==> src/rtl/lcd_pkg.sv <==
// Shared definitions for the RGB LCD path: strap codes, panel IDs, the
// per-panel timing table and the bring-up FSM states.
package lcd_pkg;

  localparam int TW = 11;

  localparam logic [2:0] STRAP_480X272   = 3'b000;
  localparam logic [2:0] STRAP_800X480_A = 3'b001;
  localparam logic [2:0] STRAP_1024X600  = 3'b010;
  localparam logic [2:0] STRAP_800X480_B = 3'b100;
  localparam logic [2:0] STRAP_1280X800  = 3'b101;

  localparam logic [15:0] LCD_ID_4342 = 16'h4342;
  localparam logic [15:0] LCD_ID_7084 = 16'h7084;
  localparam logic [15:0] LCD_ID_7016 = 16'h7016;
  localparam logic [15:0] LCD_ID_4384 = 16'h4384;
  localparam logic [15:0] LCD_ID_1018 = 16'h1018;

  typedef enum logic [2:0] {
    ST_WAIT,
    ST_SAMPLE,
    ST_LOCK,
    ST_RUN,
    ST_ERR
  } id_state_t;

  typedef logic [1:0] tim_idx_t;

  typedef struct packed {
    logic [2:0]    ratio;
    logic [TW-1:0] h_sync;
    logic [TW-1:0] h_bp;
    logic [TW-1:0] h_act;
    logic [TW-1:0] h_fp;
    logic [TW-1:0] h_tot;
    logic [TW-1:0] v_sync;
    logic [TW-1:0] v_bp;
    logic [TW-1:0] v_act;
    logic [TW-1:0] v_fp;
    logic [TW-1:0] v_tot;
  } timing_t;

  typedef struct packed {
    logic        ok;
    tim_idx_t    idx;
    logic [15:0] id;
  } decode_t;

  function automatic timing_t make_timing(input int ratio,
                                          input int hs, input int hb, input int ha, input int hf,
                                          input int vs, input int vb, input int va, input int vf);
    timing_t t;
    t.ratio  = 3'(ratio);
    t.h_sync = TW'(hs);
    t.h_bp   = TW'(hb);
    t.h_act  = TW'(ha);
    t.h_fp   = TW'(hf);
    t.h_tot  = TW'(hs + hb + ha + hf);
    t.v_sync = TW'(vs);
    t.v_bp   = TW'(vb);
    t.v_act  = TW'(va);
    t.v_fp   = TW'(vf);
    t.v_tot  = TW'(vs + vb + va + vf);
    return t;
  endfunction

  localparam timing_t TIM_480X272  = make_timing(4, 41, 2, 480, 2, 10, 2, 272, 2);
  localparam timing_t TIM_800X480  = make_timing(2, 128, 88, 800, 40, 2, 33, 480, 10);
  localparam timing_t TIM_1024X600 = make_timing(1, 20, 140, 1024, 160, 3, 20, 600, 12);
  localparam timing_t TIM_1280X800 = make_timing(1, 10, 80, 1280, 70, 3, 10, 800, 10);

  function automatic timing_t timing_lookup(input tim_idx_t idx);
    case (idx)
      2'd0:    return TIM_480X272;
      2'd1:    return TIM_800X480;
      2'd2:    return TIM_1024X600;
      default: return TIM_1280X800;
    endcase
  endfunction

  // Both 800x480 strap codes share one timing set but report distinct IDs.
  function automatic decode_t decode_strap(input logic [2:0] code);
    decode_t d;
    d = '0;
    case (code)
      STRAP_480X272:   d = '{ok: 1'b1, idx: 2'd0, id: LCD_ID_4342};
      STRAP_800X480_A: d = '{ok: 1'b1, idx: 2'd1, id: LCD_ID_7084};
      STRAP_1024X600:  d = '{ok: 1'b1, idx: 2'd2, id: LCD_ID_7016};
      STRAP_800X480_B: d = '{ok: 1'b1, idx: 2'd1, id: LCD_ID_4384};
      STRAP_1280X800:  d = '{ok: 1'b1, idx: 2'd3, id: LCD_ID_1018};
      default:         d = '0;
    endcase
    return d;
  endfunction

  function automatic logic [23:0] bar_color(input logic [2:0] bar);
    case (bar)
      3'd0:    return 24'hFFFFFF;
      3'd1:    return 24'hFFFF00;
      3'd2:    return 24'h00FFFF;
      3'd3:    return 24'h00FF00;
      3'd4:    return 24'hFF00FF;
      3'd5:    return 24'hFF0000;
      3'd6:    return 24'h0000FF;
      default: return 24'h000000;
    endcase
  endfunction

endpackage

==> src/rtl/lcd_id_detect.sv <==
// Panel ID bring-up: waits for straps to settle, debounces them, then locks
// the decoded ID (or flags an unsupported code) until the next reset.
module lcd_id_detect
  import lcd_pkg::*;
#(
  parameter int STRAP_SETTLE = 1000,
  parameter int STABLE_CNT   = 16
) (
  input  logic        clk,
  input  logic        rst_n,
  input  logic [2:0]  id_pins,
  output logic [15:0] lcd_id,
  output logic        id_valid,
  output logic        id_err,
  output tim_idx_t    tim_idx,
  output logic        lock_ok
);

  localparam int SETW = $clog2(STRAP_SETTLE + 1);
  localparam int STW  = $clog2(STABLE_CNT + 1);

  id_state_t   state, state_n;
  logic [SETW-1:0] settle_cnt, settle_n;
  logic [STW-1:0]  stab_cnt, stab_n;
  logic [2:0]  prev, prev_n;
  logic [15:0] id_n;
  logic        valid_n, err_n;
  tim_idx_t    idx_n;
  decode_t     dec;

  always_ff @(posedge clk) begin
    if (!rst_n) begin
      state      <= ST_WAIT;
      settle_cnt <= '0;
      stab_cnt   <= '0;
      prev       <= '0;
      lcd_id     <= '0;
      id_valid   <= 1'b0;
      id_err     <= 1'b0;
      tim_idx    <= '0;
    end else begin
      state      <= state_n;
      settle_cnt <= settle_n;
      stab_cnt   <= stab_n;
      prev       <= prev_n;
      lcd_id     <= id_n;
      id_valid   <= valid_n;
      id_err     <= err_n;
      tim_idx    <= idx_n;
    end
  end

  // A zero stability count marks the first sample, which always starts a new run.
  always_comb begin
    state_n  = state;
    settle_n = settle_cnt;
    stab_n   = stab_cnt;
    prev_n   = prev;
    id_n     = lcd_id;
    valid_n  = id_valid;
    err_n    = id_err;
    idx_n    = tim_idx;
    lock_ok  = 1'b0;
    dec      = decode_strap(prev);
    case (state)
      ST_WAIT: begin
        if (settle_cnt == SETW'(STRAP_SETTLE - 1)) begin
          state_n = ST_SAMPLE;
          stab_n  = '0;
        end else begin
          settle_n = settle_cnt + SETW'(1);
        end
      end
      ST_SAMPLE: begin
        prev_n = id_pins;
        if (stab_cnt == '0 || id_pins != prev) stab_n = STW'(1);
        else                                    stab_n = stab_cnt + STW'(1);
        if (stab_n == STW'(STABLE_CNT)) state_n = ST_LOCK;
      end
      ST_LOCK: begin
        if (dec.ok) begin
          id_n    = dec.id;
          valid_n = 1'b1;
          idx_n   = dec.idx;
          lock_ok = 1'b1;
          state_n = ST_RUN;
        end else begin
          id_n    = '0;
          err_n   = 1'b1;
          state_n = ST_ERR;
        end
      end
      ST_RUN, ST_ERR: begin
      end
      default: state_n = ST_WAIT;
    endcase
  end

endmodule

==> src/rtl/lcd_timing_ctrl.sv <==
// Panel bring-up plus raster generator (pixel enable, syncs, DE, coordinates).
// Define LCD_TEST_PATTERN_EN to add the 8-bar colour test pattern on test_rgb.
module lcd_timing_ctrl
  import lcd_pkg::*;
#(
  parameter int STRAP_SETTLE = 1000,
  parameter int STABLE_CNT   = 16,
  parameter int CW           = 11
) (
  input  logic          clk,
  input  logic          rst_n,
  input  logic [2:0]    id_pins,
  output logic [15:0]   lcd_id,
  output logic          id_valid,
  output logic          id_err,
  output logic          pix_en,
  output logic          lcd_de,
  output logic          lcd_hs,
  output logic          lcd_vs,
  output logic [CW-1:0] pix_x,
  output logic [CW-1:0] pix_y,
  output logic          frame_start
`ifdef LCD_TEST_PATTERN_EN
  ,
  output logic [23:0]   test_rgb
`endif
);

  tim_idx_t      tim_idx;
  logic          lock_ok;
  timing_t       tim;
  logic [2:0]    phase, phase_n;
  logic [CW-1:0] h_cnt, v_cnt;
  logic [CW-1:0] h_sync, v_sync, h_start, v_start, h_end, v_end, h_tot, v_tot;
  logic [CW-1:0] x_off, y_off;
  logic          h_last, v_last, de_c;
  logic          unused_fp;

  lcd_id_detect #(
    .STRAP_SETTLE (STRAP_SETTLE),
    .STABLE_CNT   (STABLE_CNT)
  ) u_id_detect (
    .clk      (clk),
    .rst_n    (rst_n),
    .id_pins  (id_pins),
    .lcd_id   (lcd_id),
    .id_valid (id_valid),
    .id_err   (id_err),
    .tim_idx  (tim_idx),
    .lock_ok  (lock_ok)
  );

  assign tim     = timing_lookup(tim_idx);
  assign h_sync  = CW'(tim.h_sync);
  assign v_sync  = CW'(tim.v_sync);
  assign h_start = CW'(tim.h_sync + tim.h_bp);
  assign v_start = CW'(tim.v_sync + tim.v_bp);
  assign h_end   = h_start + CW'(tim.h_act);
  assign v_end   = v_start + CW'(tim.v_act);
  assign h_tot   = CW'(tim.h_tot);
  assign v_tot   = CW'(tim.v_tot);
  // Front porches are already folded into the totals.
  assign unused_fp = ^{tim.h_fp, tim.v_fp};

  assign phase_n = (phase == tim.ratio - 3'd1) ? 3'd0 : phase + 3'd1;
  assign h_last  = (h_cnt == h_tot - CW'(1));
  assign v_last  = (v_cnt == v_tot - CW'(1));
  assign de_c    = (h_cnt >= h_start) && (h_cnt < h_end) &&
                   (v_cnt >= v_start) && (v_cnt < v_end);
  assign x_off   = h_cnt - h_start;
  assign y_off   = v_cnt - v_start;

  // The lock cycle primes the prescaler so the first RUN cycle carries pix_en.
  always_ff @(posedge clk) begin
    if (!rst_n) begin
      phase       <= 3'd0;
      pix_en      <= 1'b0;
      h_cnt       <= '0;
      v_cnt       <= '0;
      lcd_de      <= 1'b0;
      lcd_hs      <= 1'b1;
      lcd_vs      <= 1'b1;
      pix_x       <= '0;
      pix_y       <= '0;
      frame_start <= 1'b0;
    end else if (lock_ok) begin
      phase  <= 3'd0;
      pix_en <= 1'b1;
    end else if (id_valid) begin
      phase       <= phase_n;
      pix_en      <= (phase_n == 3'd0);
      frame_start <= pix_en && (h_cnt == '0) && (v_cnt == '0);
      if (pix_en) begin
        h_cnt <= h_last ? '0 : h_cnt + CW'(1);
        if (h_last) v_cnt <= v_last ? '0 : v_cnt + CW'(1);
        lcd_hs <= (h_cnt >= h_sync);
        lcd_vs <= (v_cnt >= v_sync);
        lcd_de <= de_c;
        pix_x  <= de_c ? x_off : '0;
        pix_y  <= de_c ? y_off : '0;
      end
    end
  end

`ifdef LCD_TEST_PATTERN_EN
  logic [CW-1:0] bar_w;
  logic [2:0]    bar_idx;

  assign bar_w = CW'(tim.h_act >> 3);

  // Bar index from running multiples of the bar width instead of a divider.
  always_comb begin
    logic [CW-1:0] thr;
    bar_idx = 3'd0;
    thr     = bar_w;
    for (int k = 1; k < 8; k++) begin
      if (x_off >= thr) bar_idx = 3'(k);
      thr = thr + bar_w;
    end
  end

  always_ff @(posedge clk) begin
    if (!rst_n) begin
      test_rgb <= '0;
    end else if (id_valid && pix_en) begin
      test_rgb <= de_c ? bar_color(bar_idx) : 24'h000000;
    end
  end
`endif

endmodule

==> config.mk <==
export PLATFORM = ihp-sg13g2
export DESIGN_NAME = lcd_timing_ctrl
export DESIGN_NICKNAME = d
export VERILOG_FILES = /design/src/rtl/lcd_pkg.sv /design/src/rtl/lcd_id_detect.sv /design/src/rtl/lcd_timing_ctrl.sv
export SDC_FILE = /design/constraint.sdc
export NUM_CORES = 1
export LEC_CHECK = 0
export BUFFER_PORTS_ARGS = -buffer_cell sg13g2_buf_2
export CORE_ASPECT_RATIO = 1.4
export CORE_MARGIN = 25
export CORE_UTILIZATION = 43
export DETAILED_ROUTE_END_ITERATION = 8
export PLACE_DENSITY = 0.62
export SLEW_MARGIN = 20
export SYNTH_ARGS = -nofsm -noshare
export SYNTH_HDL_FRONTEND = slang
export SYNTH_HIERARCHICAL = 1
export SYNTH_SLANG_ARGS = --single-unit
export TNS_END_PERCENT = 50
==> constraint.sdc <==
create_clock -name clk -period 2.44 [get_ports clk]
set_input_delay 0.122 -clock clk [delete_from_list [all_inputs] [get_ports clk]]
set_output_delay 0.122 -clock clk [all_outputs]
set_load 0.005 [all_outputs]
==> PnR_summary.wiki <==
{| class="wikitable"
! Metric !! Value
|-
| Largest net degree at the start of global routing || 17
|-
| H-tree depth || 4
|-
| Cts hold-fix bufs || 0
|-
| Number of port buffers || 43
|-
| Leak || 780.4 nW
|-
| Vertical die dimension || 236.0 microns
|-
| Rel. slew slack || 0.8155
|-
| Filler instances || 1444
|-
| Sum of overflow across all layers after global routing || 0
|-
| Number of library cell types mapped by synthesis || 39
|-
| Well Taps || 0
|-
| Starting Density || 0.4437
|-
| Slew Viols, Final || 0
|-
| Post-synthesis share of cell area spent on and, or, nand and nor gates || 0.2934
|-
| Global-route wire length before repair || 34590 microns
|-
| Clock transition at the registers of the reported paths || 30 ps
|-
| Final Hold Violating Endpoints || 0
|-
| Number of buffers and inverters on the critical path || 1
|-
| Max-capacitance violation count || 0
|-
| Multiplexer area fraction after synthesis || 0.005123
|-
| Failing checks || max-fanout violations
|-
| X dimension of the die || 182.9 microns
|-
| Final standard cell count with taps included and fillers excluded || 902
|-
| Run status || finished, violations left
|-
| Routed wire per std cell || 24.02 microns
|-
| Commonest cells after routing, fill and taps aside || sg13g2_dfrbpq_1 (86), sg13g2_tiehi (86), sg13g2_nor2_1 (76), sg13g2_nand2_1 (74), sg13g2_a21oi_1 (70)
|-
| Final WL || 21670 microns
|-
| Combined flip-flop and latch cell area || 4213 sq um
|-
| Area of the core region || 23950 sq um
|-
| Routability cong. || 0.5276
|-
| Vias in the first global route || 5369
|-
| Boundary Pins || 50
|-
| Worst clock skew on the final layout || 9.250 ps
|-
| Flop and latch count out of synthesis || 86
|-
| Cell repeated most along the worst path || sg13g2_nand4_1
|-
| Die area || 43160 sq um
|-
| Arrival time at the worst endpoint || 2300 ps
|-
| Setup crit start kind || flip-flop
|-
| TritonCTS buffer count || 17
|-
| Worst min-delay path category || input pin to flip-flop
|-
| Share of layout cells above drive strength 1 || 0.08093
|-
| Post-route ant nets || 0
|-
| Dominant register cell in the synthesized netlist || sg13g2_dfrbpq_1
|-
| Placed standard-cell area || 11380 sq um
|-
| Biggest cell delay along the critical path || 350 ps
|-
| Setup slack at placement || 320.0 ps
|-
| Final-stage net count || 899
|-
| Average size of a mapped cell || 14.06 sq um
|-
| Setup violations, final || 0
|-
| Worst-path fanout max || 8
|-
| Maximum resistive drop on vdd || 4.647 mV
|-
| Antenna violations before repair || 0
|-
| Vias after detailed routing || 5618
|-
| Buffer levels on the longest clock path || 2
|-
| Design area || 12180 sq um
|-
| Post-Syn Instances || 756
|-
| HPWL after detailed placement || 17170 microns
|-
| Share of the cycle needed by the critical path after routing || 0.8704
|-
| Yosys Warn Count || 4
|-
| Worst setup margin || 316.1 ps
|-
| Number of cells in the design after placement || 875
|-
| Maximum clock rate || 0.4708 GHz
|-
| Max-fanout violation count || 1
|-
| Final Power || 3.442 mW
|-
| CTS tree || done
|-
| Mapped Area || 10630 sq um
|-
| Cell at the slowest stage of the critical path || sg13g2_nand3b_1
|-
| Row Count || 48
|-
| 1st-iter DRT viols || 395
|-
| Cell type group with the largest total delay on the critical path || simple AND/OR/NAND/NOR gates
|-
| Part of the Yosys area used for sequential elements || 0.3965
|-
| Clk Latency, worst-skew pair || 300 ps
|-
| Synthesized-area fraction occupied by ao, oa, aoi and oai cells || 0.1454
|-
| GRT Util Overall || 0.06912
|-
| Footprint of the multi-input gates || 5458 sq um
|-
| Setup repair bufs after CTS || 0
|-
| Required time of the critical path || 2610 ps
|-
| Root buffer selected by CTS || sg13g2_buf_8
|-
| Drt pass-1 iters || 4
|-
| Largest family of logic cells by synthesized area || simple AND/OR/NAND/NOR gates
|-
| Unrepaired setup endpoints after global routing || false
|-
| Fin crit period || 2124 ps
|-
| Per-cell via count in the routed design || 6.228
|-
| Relative area change from synthesis to final layout || 14.63%
|-
| DRC violation count after routing || 0
|-
| Post-route setup TNS || 0 ps
|-
| Path type of the worst setup path || flip-flop to flip-flop
|-
| Nature of the critical path endpoint || flip-flop
|-
| CP Cell Sequence || or2_1 > nor2_2 > and2_1 > nand3b_1 > nor2_1 > nand4_1 > a221oi_1 > and4_1 > buf_1 > nand4_1 > a21oi_1
|-
| Power Dens Cells || 282.6 nW/um^2
|-
| Number of cells upsized or downsized after cts || 0
|-
| Slew at the pin closest to its max-slew limit || 462.5 ps
|-
| XOR/XNOR share of the synthesized area || 0.06967
|-
| Clock net sink count || 86
|-
| Number of antenna repair diodes || 0
|}
[path summary, 6_finish.rpt]
path	start	end	slack (ps)	depth (start not counted)
min	rst_n	v_cnt[7]	10	2
min reg2reg	pix_x[3]	pix_x[3]	290	2
max	u_id_detect/state[0]	pix_y[6]	320	11
max reg2reg	u_id_detect/state[0]	pix_y[6]	320	11
[where the power goes]
part | internal [mW] | switching, mW
logic | 0.0146 | 0.0505
clock network | 0.994 | 0.469
registers | 1.91 | 0.00416
total | 2.92 | 0.524
[logic make-up (layout without fill, tap and decap cells)]
logic type,count (synthesis),in the layout
buffers and inverters,109,167
other,4,92
AND/OR/NAND/NOR,348,348
multiplexers,3,3
AO/OA/AOI/OAI,155,155
flip-flops,86,86
XOR/XNOR,51,51
[metrics by stage]
| stage | util | hold WS (ps) |
|---|---|---|
| final | 0.5086 | 10.12 |
| after global routing | 0.5086 | 2.304 |
| after CTS | 0.5086 | 5.681 |
| after detailed placement | 0.4751 | 281.2 |
| after global placement | 0.4751 | 283.5 |
| after floorplan | - | 235.8 |
[cells in the mapped netlist, types with 4 or more instances]
library cell,instances,area [sq um]
sg13g2_dfrbpq_1,86,4213
sg13g2_nor2_1,76,551.6
sg13g2_nand2_1,74,537.1
sg13g2_a21oi_1,70,635.0
sg13g2_nand3_1,48,435.5
sg13g2_buf_1,42,304.8
sg13g2_xnor2_1,40,580.6
sg13g2_o21ai_1,38,344.7
sg13g2_inv_1,31,168.7
sg13g2_a22oi_1,27,292.9
sg13g2_buf_2,24,217.7
sg13g2_nor3_1,21,190.5
sg13g2_and2_1,20,181.4
sg13g2_nand2b_1,17,154.2
sg13g2_nand4_1,17,185.1
sg13g2_nor2b_1,15,136.1
sg13g2_nor4_1,15,163.3
sg13g2_xor2_1,11,159.7
sg13g2_a21o_1,10,127.0
sg13g2_a221oi_1,10,145.2
sg13g2_or2_1,10,90.72
sg13g2_and3_1,7,88.91
sg13g2_and4_1,6,87.09
sg13g2_nand3b_1,6,76.20
sg13g2_buf_8,5,117.9
sg13g2_buf_4,4,58.06
sg13g2_or4_1,4,58.06
[sequential cells by signal, indices dropped and copies added (netlist names), 2 cells and up]
register                flops
h_cnt                      11
phase                       3
u_id_detect/stab_cnt        5
u_id_detect/settle_cnt     10
pix_y                      10
u_id_detect/prev            3
u_id_detect/lcd_id         10
pix_x                      11
u_id_detect/state           3
v_cnt                      11
u_id_detect/tim_idx         2
[cell type report]
type	count	share of cell area
repair buffers	107	0.07030
clock buffers	17	0.06151
flip-flops and latches	86	0.3458
tie cells	92	0.05481
multi-input cells	557	0.4480
clock inverters	10	0.004468
inverters	33	0.01504
[metal layers]
layer | track usage | vias up | wire length, microns
Metal1 | - | 2848 | -
Metal4 | 0.004188 | 6 | 1351
Metal5 | 0 | - | 12
Metal2 | 0.1961 | 2553 | 12090
Metal3 | 0.08964 | 211 | 8219
No activity file was read; power rests on OpenSTA's default activity.
